**config.mk**
```make
export PLATFORM = asap7
export DESIGN_NAME = ili_fill_rect
export DESIGN_NICKNAME = d
export VERILOG_FILES = /design/src/rtl/ili_fill_rect.sv
export SDC_FILE = /design/constraint.sdc
export NUM_CORES = 1
export LEC_CHECK = 0
export ABC_CLOCK_PERIOD_IN_PS = 2110
export BUFFER_PORTS_ARGS = -buffer_cell BUFx2_ASAP7_75t_R
export CORE_ASPECT_RATIO = 2
export CORE_MARGIN = 0.5
export CORE_UTILIZATION = 63
export CORNER = WC
export CTS_CLUSTER_SIZE = 28
export DETAILED_ROUTE_END_ITERATION = 10
export PLACE_DENSITY = 0.94
export SETUP_SLACK_MARGIN = 5.0
export SLEW_MARGIN = 20
export SYNTH_ARGS = -nofsm -noshare
export SYNTH_HDL_FRONTEND = slang
export SYNTH_SLANG_ARGS = --single-unit
```
**constraint.sdc**
```tcl
# times in ps, capacitances in fF
create_clock -name clk -period 2110 [get_ports clk]
set_input_delay 422 -clock clk [delete_from_list [all_inputs] [get_ports clk]]
set_output_delay 422 -clock clk [all_outputs]
set_load 5 [all_outputs]
```
**src/rtl/ili_fill_rect.sv**
```systemverilog
// ILI9341 rectangle fill: emits CASET/PASET/RAMWR with arguments, then one RGB565 word per pixel.
// Optional ILI_FILL_CLAMP_EN clamps x1/y1 to the panel edge instead of rejecting the request.
module ili_fill_rect #(
   parameter int H_RES   = 240,
   parameter int V_RES   = 320,
   parameter int COORD_W = 9
) (
   input  logic               clk,
   input  logic               rst,
   input  logic               i_start,
   input  logic [COORD_W-1:0] i_x0,
   input  logic [COORD_W-1:0] i_x1,
   input  logic [COORD_W-1:0] i_y0,
   input  logic [COORD_W-1:0] i_y1,
   input  logic [15:0]        i_color,
   input  logic               i_byte_done,
   output logic               o_send,
   output logic [7:0]         o_data,
   output logic               o_dc,
   output logic               o_cs,
   output logic               o_busy,
   output logic               o_done,
   output logic               o_err
);

   localparam logic [2:0] S_IDLE   = 3'd0;
   localparam logic [2:0] S_CHECK  = 3'd1;
   localparam logic [2:0] S_CMD    = 3'd2;
   localparam logic [2:0] S_ARG    = 3'd3;
   localparam logic [2:0] S_PIX_HI = 3'd4;
   localparam logic [2:0] S_PIX_LO = 3'd5;
   localparam logic [2:0] S_WAIT   = 3'd6;
   localparam logic [2:0] S_FINISH = 3'd7;

   localparam logic [COORD_W-1:0] X_MAX   = COORD_W'(H_RES - 1);
   localparam logic [COORD_W-1:0] Y_MAX   = COORD_W'(V_RES - 1);
   localparam logic [3:0]         HDR_LEN = 4'd11;

   logic [2:0]         state;
   logic [COORD_W-1:0] x0, x1, y0, y1;
   logic [15:0]        color;
   logic [3:0]         hdr_idx;
   logic [16:0]        pix_cnt;
   logic               hi_sent;

   logic [COORD_W-1:0] x1_eff, y1_eff;
   logic               req_bad;
   logic [16:0]        width_px, height_px, pix_total;
   logic [15:0]        x0_w, x1_w, y0_w, y1_w;
   logic [7:0]         hdr_data;
   logic               hdr_dc;

   // NOTE: every signal assigned in always_comb gets a default first, so no path leaves it unassigned and no latch is inferred.
   always_comb begin
      x1_eff = x1;
      y1_eff = y1;
`ifdef ILI_FILL_CLAMP_EN
      if (x1 > X_MAX) x1_eff = X_MAX;
      if (y1 > Y_MAX) y1_eff = Y_MAX;
      req_bad = (x0 > x1_eff) || (y0 > y1_eff);
`else
      req_bad = (x0 > x1) || (y0 > y1) || (x1 > X_MAX) || (y1 > Y_MAX);
`endif
      width_px  = 17'(x1_eff) - 17'(x0) + 17'd1;
      height_px = 17'(y1_eff) - 17'(y0) + 17'd1;
      pix_total = width_px * height_px;
   end

   assign x0_w = 16'(x0);
   assign x1_w = 16'(x1);
   assign y0_w = 16'(y0);
   assign y1_w = 16'(y1);

   // Header byte hdr_idx of the command preamble; index 0 (0x2A) is issued straight from CHECK.
   always_comb begin
      hdr_data = 8'h00;
      hdr_dc   = 1'b1;
      case (hdr_idx)
         4'd0:    begin hdr_data = 8'h2A; hdr_dc = 1'b0; end
         4'd1:    hdr_data = x0_w[15:8];
         4'd2:    hdr_data = x0_w[7:0];
         4'd3:    hdr_data = x1_w[15:8];
         4'd4:    hdr_data = x1_w[7:0];
         4'd5:    begin hdr_data = 8'h2B; hdr_dc = 1'b0; end
         4'd6:    hdr_data = y0_w[15:8];
         4'd7:    hdr_data = y0_w[7:0];
         4'd8:    hdr_data = y1_w[15:8];
         4'd9:    hdr_data = y1_w[7:0];
         4'd10:   begin hdr_data = 8'h2C; hdr_dc = 1'b0; end
         default: begin hdr_data = 8'h00; hdr_dc = 1'b1; end
      endcase
   end

   // NOTE: state registers use non-blocking assignments so every flop samples pre-edge values.
   always_ff @(posedge clk) begin
      if (!rst) begin
         state   <= S_IDLE;
         x0      <= '0;
         x1      <= '0;
         y0      <= '0;
         y1      <= '0;
         color   <= '0;
         hdr_idx <= '0;
         pix_cnt <= '0;
         hi_sent <= 1'b0;
         o_send  <= 1'b0;
         o_data  <= 8'h00;
         o_dc    <= 1'b0;
         o_cs    <= 1'b1;
         o_busy  <= 1'b0;
         o_done  <= 1'b0;
         o_err   <= 1'b0;
      end else begin
         o_send <= 1'b0;
         o_done <= 1'b0;
         o_err  <= 1'b0;
         case (state)
            S_IDLE: begin
               if (i_start) begin
                  x0     <= i_x0;
                  x1     <= i_x1;
                  y0     <= i_y0;
                  y1     <= i_y1;
                  color  <= i_color;
                  o_busy <= 1'b1;
                  state  <= S_CHECK;
               end
            end
            S_CHECK: begin
               if (req_bad) begin
                  o_err  <= 1'b1;
                  o_busy <= 1'b0;
                  state  <= S_IDLE;
               end else begin
                  x1      <= x1_eff;
                  y1      <= y1_eff;
                  pix_cnt <= pix_total;
                  hdr_idx <= 4'd1;
                  hi_sent <= 1'b0;
                  o_send  <= 1'b1;
                  o_data  <= 8'h2A;
                  o_dc    <= 1'b0;
                  o_cs    <= 1'b0;
                  state   <= S_CMD;
               end
            end
            S_CMD, S_ARG, S_PIX_HI, S_PIX_LO: state <= S_WAIT;
            S_WAIT: begin
               if (i_byte_done) begin
                  if (hdr_idx != HDR_LEN) begin
                     o_send  <= 1'b1;
                     o_data  <= hdr_data;
                     o_dc    <= hdr_dc;
                     hdr_idx <= hdr_idx + 4'd1;
                     state   <= hdr_dc ? S_ARG : S_CMD;
                  end else if (hi_sent) begin
                     o_send  <= 1'b1;
                     o_data  <= color[7:0];
                     o_dc    <= 1'b1;
                     hi_sent <= 1'b0;
                     state   <= S_PIX_LO;
                  end else if (pix_cnt != 17'd0) begin
                     o_send  <= 1'b1;
                     o_data  <= color[15:8];
                     o_dc    <= 1'b1;
                     hi_sent <= 1'b1;
                     pix_cnt <= pix_cnt - 17'd1;
                     state   <= S_PIX_HI;
                  end else begin
                     o_cs   <= 1'b1;
                     o_done <= 1'b1;
                     o_busy <= 1'b0;
                     state  <= S_FINISH;
                  end
               end
            end
            S_FINISH: state <= S_IDLE;
            default:  state <= S_IDLE;
         endcase
      end
   end

endmodule

```
==> reports/results.tsv, run 1 <==
stage	metric	value	unit
setup_path	worstReg2RegStart	x0[0]	
sta	slew_viol_final	0	
setup_path	worstSetupPathType	flop to flop	
setup_path	setup.worst_path.start	x0[0]	
sta	tns	0	ps
cts	postCtsHoldBufs	0	
cells_and_area	antenna_cells	0	
synthesis	synth_compound_area_frac	0.209	
cts	cts-resized-gates	0	
synthesis	synth_fa_ha_area_frac	0.127	
drt	drc	0	
cts	htree_levels	3	
cts	cts_setup_buffers	0	
synthesis	syn_nets	1381	
setup_path	worstSetupEndpointType	flop	
cells_and_area	utilization	0.660	
setup_path	start_kind	flop	
floorplan	ios	70	
setup_path	crit_slowest_cell	FAx1	
setup_path	critPathRequiredTime	2189	ps
floorplan	rows	79	
placement	io_buffers	69	
setup_path	critPathMaxStageDelay	150	ps
synthesis	netlist_area	145	µm²
global_route	grt_max_degree	50	
synthesis	synth_warnings	1	
cells_and_area	area_delta_synth_final	3.45	%
drt	avgRoutedWirePerCell	2.27	µm
cells_and_area	layout-drive-gt1-share	0.432	
drt	drtIter0Drc	232	
floorplan	die_x	11.7	µm
min_path	hp-class	flop to flop	
global_route	grt_use_total	0.147	
synthesis	yosys.area_share.simple	0.236	
sta	timing.final.hold_violations	0	
sta	fmaxAchievable	511	MHz
sta	rsz0062_at_grt	no	
cts	clk_path_buf_depth	2	
sta	period_minus_slack	1955	ps
setup_path	reg2reg_depth	39	
placement	gp_congestion	0.624	
synthesis	ys_seq_elements	91	
min_path	worstHoldPathCells	1	
synthesis	synth_flop_cell	DFFHQNx1	
run	max_cap_viol_count	0	
synthesis	synth.distinct_cells	41	
cts	path_clk_slew	32	ps
cells_and_area	fin_nets	1350	
cts	clock_sinks	91	
global_route	grt_overflow_total	0	
cts	cts_tree	done	
synthesis	synth_comb_area_leader	simple AND/OR/NAND/NOR gates	
sta	slew_headroom	0.340	
sta	setup_viol	0	
drt	drt_wl_total	3140	µm
drt	drt_pass1_iterations	4	
synthesis	synth-async-reset-ratio	0	
global_route	grt_pass1_vias	10245	
floorplan	dieArea	264	µm²
drt	antenna_left	0	
cts	insertion_delay	84	ps
synthesis	ys_seq_area_frac	0.182	
synthesis	synthXorXnorAreaFrac	0.131	
setup_path	worstPathArrival	2035	ps
setup_path	path_max_fanout	16	
drt	via_per_inst	7.66	
min_path	min-delay-start	o_data[1]	
drt	num_vias	10598	
synthesis	synth.avg_cell_area	0.116	µm²
sta	fin_crit_sh	0.927	
cts	clockRootBuffer	BUFx8	
floorplan	initial_core_util	0.638	
cts	numCtsBuffers	9	
sta	finClkSkew	6.51	ps
outcome	outcome	finished, final reports clean	
synthesis	synthCells	1252	
floorplan	core	228	µm²
global_route	grt_first_pass_wirelength	4910	µm
sta	worst_pin_slew	211	ps
placement	dp_hpwl	2550	µm
floorplan	fp.dieH	22.5	µm
[cells by family after synthesis]
logic type,Yosys count
buffers and inverters,295
DFF,91
AOI/OAI and AO/OA,265
adders and majority gates,100
xor gates and xnor gates,118
and+or+nand+nor,383
[cells in the mapped netlist, types with 34 or more instances]
library cell    n  area share
DFFHQNx1       91        0.18
FAx1           73        0.10
BUFx2         118       0.059
NAND2x1        88       0.053
OA21x2         42       0.029
AND2x2        105       0.063
NOR2x1         36       0.022
INVx1         172       0.052
AO21x1         59       0.035
OA211x2        76       0.061
XNOR2x2        82       0.090
OR2x2          47       0.028
AND3x1         40       0.024
OR3x1          34       0.020
[sequential cells by signal, indices dropped and copies added, names as in the netlist, 3 cells and up]
signal / count
color: 16
hdr_idx: 4
o_data: 8
pix_cnt: 17
state: 3
x0: 9
x1: 9
y0: 9
y1: 9
[metal layers]
layer | up-vias | track usage | wire, µm
M1 | 3878 | - | -
M2 | 5848 | 0.227 | 754
M3 | 712 | 0.366 | 1900
M4 | 160 | 0.0227 | 224
M5 | 0 | 0.0847 | 260
M6 | 0 | 0 | 0
M7 | - | 0 | 0
[cell usage in the layout (no fill, tap or decap), types with 11 or more instances in the layout]
master and instances:
AO22x1 13, OA222x2 11, AOI21x1 14, BUFx2 77, OA211x2 76, OR3x1 34
AO21x1 59, NOR2x1 36, XOR2x2 30, FAx1 73, AND4x1 11, INVx1 172
XNOR2x2 82, OA21x2 42, MAJx2 27, DFFHQNx1 91, AND3x1 40, AO32x1 16
NAND2x1 88, OR2x2 47, AND2x2 105
[cell type report]
type	count	area, µm²
clock buffers	10	2.01
clock inverters	6	1.59
multi-input cells	866	102
flip-flops and latches	91	26.5
repair buffers	80	5.93
well taps	158	4.61
inverters	173	7.58
fillers	991	77.6
[critical path, delay by kind of cell, from the launching register on]
family,cells,cell delay (ps)
flops,1,105
fa+ha+maj,18,1016
simple gates,2,94
compound gates,5,160
buf+inv,8,238
xor+xnor,6,332
[per-stage QoR]
step           hold slack [ps]  std cells  setup slack [ps]  cell area, µm²
3_5_place_dp              90.1       1366               173             147
6_report                  89.9       1384               155             151
3_3_place_gp              87.7       1366               220             147
5_1_grt                   92.1       1384              92.7             151
2_1_floorplan             82.6       1252               228             145
4_1_cts                   90.4       1382               167             150
[worst paths after layout]
kind	to	slack, ps
max	pix_cnt[16]	155
min	o_data[1]	90
max reg2reg	pix_cnt[16]	155
min reg2reg	o_data[1]	90
Power of run 1 is not shown: default switching activity piles up to over one toggle a cycle in this logic, so the estimate is an artifact.
==> inputs of run 2 (changes only) <==
--- a/config.mk
+++ b/config.mk
@@ -7,13 +7,15 @@
 export LEC_CHECK = 0
 export ABC_CLOCK_PERIOD_IN_PS = 2110
 export BUFFER_PORTS_ARGS = -buffer_cell BUFx2_ASAP7_75t_R
+export CELL_PAD_IN_SITES_DETAIL_PLACEMENT = 1
+export CELL_PAD_IN_SITES_GLOBAL_PLACEMENT = 1
 export CORE_ASPECT_RATIO = 2
 export CORE_MARGIN = 0.5
-export CORE_UTILIZATION = 63
+export CORE_UTILIZATION = 49
 export CORNER = WC
 export CTS_CLUSTER_SIZE = 28
 export DETAILED_ROUTE_END_ITERATION = 10
-export PLACE_DENSITY = 0.94
+export PLACE_DENSITY = 0.93
 export SETUP_SLACK_MARGIN = 5.0
 export SLEW_MARGIN = 20
 export SYNTH_ARGS = -nofsm -noshare
==> run 2 against run 1 <==
  * Sequential cell count did not move
  * Sequential share of layout area down 0.18 points
  * Cell count up 2.0%
  * Worst setup slack got worse by 43 ps
  * Global-route usage down 2.6 points
  * Critical path type unchanged
  * Highest routed layer unchanged
==> reports/results.tsv, run 2 (synthesis results as in run 1) <==
stage	metric	value	unit	change
outcome	outcome	finished, final reports clean		
cells_and_area	fin_nets	1355		+0.37%
drt	drt_wl_total	3340	µm	+6.3%
cells_and_area	layout-drive-gt1-share	0.435		+0.00231
global_route	grt_overflow_total	0		unchanged
floorplan	dieArea	334	µm²	+27%
drt	via_per_inst	7.54		-1.5%
floorplan	core	294	µm²	+29%
cells_and_area	area_delta_synth_final	4.52	%	
drt	num_vias	10644		+0.43%
global_route	grt_pass1_vias	10423		+1.7%
global_route	grt_max_degree	84		+68%
sta	fmaxAchievable	500	MHz	-2.1%
cells_and_area	top_register	pix_cnt		
cts	clock_sinks	91		unchanged
cts	clk_path_buf_depth	2		unchanged
placement	dp_hpwl	2600	µm	+1.8%
cells_and_area	largestRegisters	pix_cnt: 17 flops, color: 16 flops		
floorplan	rows	90		+14%
cts	cts-resized-gates	0		unchanged
global_route	grt_use_total	0.121		-0.0255
drt	antenna_left	0		unchanged
sta	period_minus_slack	1998	ps	+42.9 ps
floorplan	die_x	13.2	µm	+12%
sta	slew_viol_final	0		unchanged
setup_path	worstPathArrival	2076	ps	+42 ps
cts	clockRootBuffer	BUFx8		
drt	drt_pass1_iterations	4		unchanged
cts	cts_tree	done		
cts	postCtsHoldBufs	0		unchanged
cts	cts_setup_buffers	0		unchanged
cts	numCtsBuffers	9		unchanged
setup_path	path_max_fanout	16		unchanged
cts	path_clk_slew	31	ps	about the same
setup_path	critPathMaxStageDelay	166	ps	+15 ps
placement	io_buffers	69		unchanged
setup_path	critPathRequiredTime	2188	ps	about the same
drt	drc	0		unchanged
floorplan	initial_core_util	0.495		-0.143
cts	insertion_delay	84	ps	about the same
cells_and_area	final_common_cell	INVx1		
sta	fin_crit_sh	0.947		+0.0203
setup_path	worst-path-stages	36		-7.7%
run	max_cap_viol_count	0		unchanged
min_path	worstHoldPathCells	1		unchanged
drt	drtIter0Drc	252		+8.6%
floorplan	ios	70		unchanged
setup_path	worstPathBufferInverterCount	7		-1
sta	finClkSkew	7.30	ps	+0.790 ps
setup_path	reg2reg_depth	36		-7.7%
global_route	grt_first_pass_wirelength	5240	µm	+6.7%
cells_and_area	antenna_cells	0		unchanged
setup_path	worstSetupEndpointType	flop		
setup_path	start_kind	flop		
placement	gp_congestion	0.590		-5.4%
sta	timing.final.hold_violations	0		unchanged
floorplan	fp.dieH	25.4	µm	+13%
sta	rsz0062_at_grt	no		
cells_and_area	largest_register_ffs	17		unchanged
min_path	hp-class	flop to flop		
setup_path	crit_slowest_cell	FAx1		
cells_and_area	layout_common_cells	INVx1 (172), AND2x2 (105), DFFHQNx1 (91), NAND2x1 (88), XNOR2x2 (82)		
cts	htree_levels	3		unchanged
drt	avgRoutedWirePerCell	2.36	µm	+4.3%
sta	tns	0	ps	unchanged
setup_path	worstSetupPathType	flop to flop		
sta	setup_viol	0		unchanged
setup_path	cp_top_family	adder cells		
sta	slew_headroom	0.413		+0.0732
sta	worst_pin_slew	188	ps	-23.4 ps
## run 2: cell types whose count changed in the layout (fill, tap and decap cells not counted), sizes merged
| cell | delta |
|---|---|
| BUF | +5 |
## run 2: per-stage QoR
stage          worst slack, ps  utilization  cells  hold WS [ps]  area [µm²]
2_1_floorplan              228            -   1252          82.6         145
3_3_place_gp               181        0.501   1385          86.5         147
3_5_place_dp               138        0.501   1387          94.7         147
4_1_cts                    127        0.513   1403          96.1         151
5_1_grt                   40.0        0.517   1411          96.7         152
6_report                   112        0.517   1411          91.5         152
## run 2: worst reg2reg max path, delay by kind of cell (launching register included)
kind,cells,stage delay (ps)
AO/OA/AOI/OAI,3,105
XOR/XNOR,6,341
adder cells (fa/ha/maj),18,1136
buffers and inverters,7,217
flip-flops,1,106
AND/OR/NAND/NOR,2,89
## run 2: cell type report
type | instances | area, µm²
fillers | 2027 | 142
multi-input cells | 866 | 102
flip-flops and latches | 91 | 26.5
inverters | 173 | 7.58
repair buffers | 85 | 7.17
well taps | 180 | 5.25
clock buffers | 10 | 1.69
clock inverters | 6 | 1.59
## run 2: worst paths after layout
| path | startpoint | to | slack [ps] |
|---|---|---|---|
| worst min-delay path | o_data[1] | o_data[1] | 92 |
| worst max-delay path | x0[0] | pix_cnt[16] | 112 |
| worst max register to register | x0[0] | pix_cnt[16] | 112 |
| worst min register to register | o_data[1] | o_data[1] | 92 |
## run 2: layer usage
metal | wire [µm] | GRT usage | vias up
M1 | - | - | 3883
M2 | 1130 | 0.256 | 6116
M3 | 1880 | 0.283 | 587
M4 | 276 | 0.0204 | 58
M5 | 50 | 0.0194 | 0
M6 | 0 | 0 | 0
M7 | 0 | 0 | -
Power of run 2 is left out for the same reason.
==> inputs of run 3 (changes only) <==
--- a/config.mk
+++ b/config.mk
@@ -16,6 +16,7 @@
 export CTS_CLUSTER_SIZE = 28
 export DETAILED_ROUTE_END_ITERATION = 10
 export PLACE_DENSITY = 0.93
+export RECOVER_POWER = 50
 export SETUP_SLACK_MARGIN = 5.0
 export SLEW_MARGIN = 20
 export SYNTH_ARGS = -nofsm -noshare
==> run 3 against run 2 <==
  * First-iteration DRC count rose by 25%
  * Worst setup slack got worse by 2.1 ps
  * Clock skew fell by 0.12 ps
  * Non-clock buffer count did not move
  * Clock-buffer cell count did not move
  * Register-to-register slack got worse by 2 ps
==> reports/results.tsv, run 3 (synthesis results as in run 1) <==
stage	metric	value	unit	change
sta	worst_pin_slew	257	ps	+69.5 ps
setup_path	worstSetupEndpointType	flop		
setup_path	path_max_fanout	16		unchanged
cts	clockRootBuffer	BUFx8		
drt	drt_wl_total	3330	µm	about the same
floorplan	fp.dieH	25.4	µm	unchanged
drt	drt_pass1_iterations	3		-1
cells_and_area	fin_nets	1355		unchanged
drt	wl_m3	1870	µm	-0.27%
floorplan	rows	90		unchanged
setup_path	crit_slowest_cell	FAx1		
sta	tns	0	ps	unchanged
outcome	outcome	finished, final reports clean		
setup_path	rrSetupSlack	110	ps	-2 ps
setup_path	reg2reg_depth	36		unchanged
cells_and_area	layout_common_cells	INVx1 (172), AND2x2 (105), DFFHQNx1 (91), NAND2x1 (88), XNOR2x2 (82)		
cts	numCtsBuffers	9		unchanged
floorplan	ios	70		unchanged
placement	io_buffers	69		unchanged
cts	postCtsHoldBufs	0		unchanged
cts	cts-resized-gates	0		unchanged
floorplan	dieArea	334	µm²	unchanged
cells_and_area	area_delta_synth_final	3.99	%	
drt	routedLengthm2	1120	µm	-0.97%
sta	slew_headroom	0.196		-0.217
sta	rsz0062_at_grt	no		
cells_and_area	top_register	pix_cnt		
drt	via_per_inst	7.52		-0.37%
setup_path	worstSetupPathType	flop to flop		
sta	slew_viol_final	0		unchanged
sta	timing.final.hold_violations	0		unchanged
setup_path	worstReg2RegStart	x0[0]		
cells_and_area	antenna_cells	0		unchanged
cells_and_area	largest_register_ffs	17		unchanged
setup_path	endpoint	pix_cnt[16]		
drt	num_vias	10605		-0.37%
cts	cts_tree	done		
drt	wl_m4	288	µm	+4.3%
cells_and_area	layout-drive-gt1-share	0.435		unchanged
setup_path	r2r_end	pix_cnt[16]		
drt	antenna_left	0		unchanged
min_path	min-delay-start	o_data[1]		
placement	gp_congestion	0.590		unchanged
drt	drc	0		unchanged
setup_path	setup.worst_path.start	x0[0]		
cts	cts_setup_buffers	0		unchanged
drt	drtIter0Drc	314		+25%
global_route	grt_max_degree	84		unchanged
sta	finClkSkew	7.17	ps	-0.122 ps
cells_and_area	largestRegisters	pix_cnt: 17 flops, color: 16 flops		
placement	dp_hpwl	2600	µm	unchanged
floorplan	initial_core_util	0.495		unchanged
setup_path	worstPathArrival	2078	ps	about the same
min_path	hp-class	flop to flop		
run	max_cap_viol_count	0		unchanged
cts	htree_levels	3		unchanged
sta	fin_crit_sh	0.948		+0.000987
setup_path	start_kind	flop		
floorplan	core	294	µm²	unchanged
drt	avgRoutedWirePerCell	2.36	µm	about the same
sta	fmaxAchievable	500	MHz	-0.10%
floorplan	die_x	13.2	µm	unchanged
global_route	grt_first_pass_wirelength	5240	µm	unchanged
cts	path_clk_slew	31	ps	about the same
global_route	grt_overflow_total	0		unchanged
cts	insertion_delay	84	ps	about the same
global_route	grt_use_total	0.121		unchanged
drt	top_layer	M5		
cts	clk_path_buf_depth	2		unchanged
setup_path	critPathMaxStageDelay	166	ps	about the same
sta	period_minus_slack	2000	ps	+2.08 ps
cts	clock_sinks	91		unchanged
sta	setup_viol	0		unchanged
setup_path	critPathRequiredTime	2188	ps	about the same
cells_and_area	final_common_cell	INVx1		
global_route	grt_pass1_vias	10423		unchanged
[run 3: changes by cell type in the layout (fill, tap and decap cells not counted)]
cell	before	now
BUFx5	1	0
BUFx4	0	1
BUFx2	76	80
BUFx10	2	0
BUFx16f	2	0
[run 3: per-layer routing]
| layer | vias up | global-route usage |
|---|---|---|
| M1 | 3884 | - |
| M4 | 59 | 0.0204 |
| M3 | 617 | 0.283 |
| M2 | 6045 | 0.256 |
| M7 | - | 0 |
| M6 | 0 | 0 |
| M5 | 0 | 0.0194 |
[run 3: area by class of cell]
class	instances	area, µm²
multi-input cells	866	102
clock inverters	6	1.59
well taps	180	5.25
repair buffers	85	6.40
clock buffers	10	1.69
flip-flops and latches	91	26.5
fillers	2035	143
inverters	173	7.58
[run 3: critical path, delay by kind of cell, from the launching register on]
kind                     cells  cell delay, ps
AO/OA/AOI/OAI                3             105
flip-flops                   1             106
AND/OR/NAND/NOR              2              86
XOR/XNOR                     6             340
buffers and inverters        7             216
adder cells (fa/ha/maj)     18            1135
[run 3: how the worst min path moves through the flow]
| stage | end | cells after the start |
|---|---|---|
| floorplan | o_data[1] | 1 |
| global placement | o_data[1] | 1 |
| detailed placement | o_data[1] | 1 |
| CTS | o_data[1] | 1 |
| global route | o_data[1] | 1 |
| finish | o_data[1] | 1 |
[run 3: stage by stage]
step                hold slack [ps]  cells  setup WS [ps]  cell area (µm²)   util
floorplan                      82.6   1252            228              145      -
global placement               86.5   1385            181              147  0.501
detailed placement             94.7   1387            138              147  0.501
CTS                            96.1   1403            127              151  0.513
global route                   96.7   1411           40.0              151  0.515
finish                         91.6   1411            110              151  0.515
Power of run 3 is left out for the same reason.
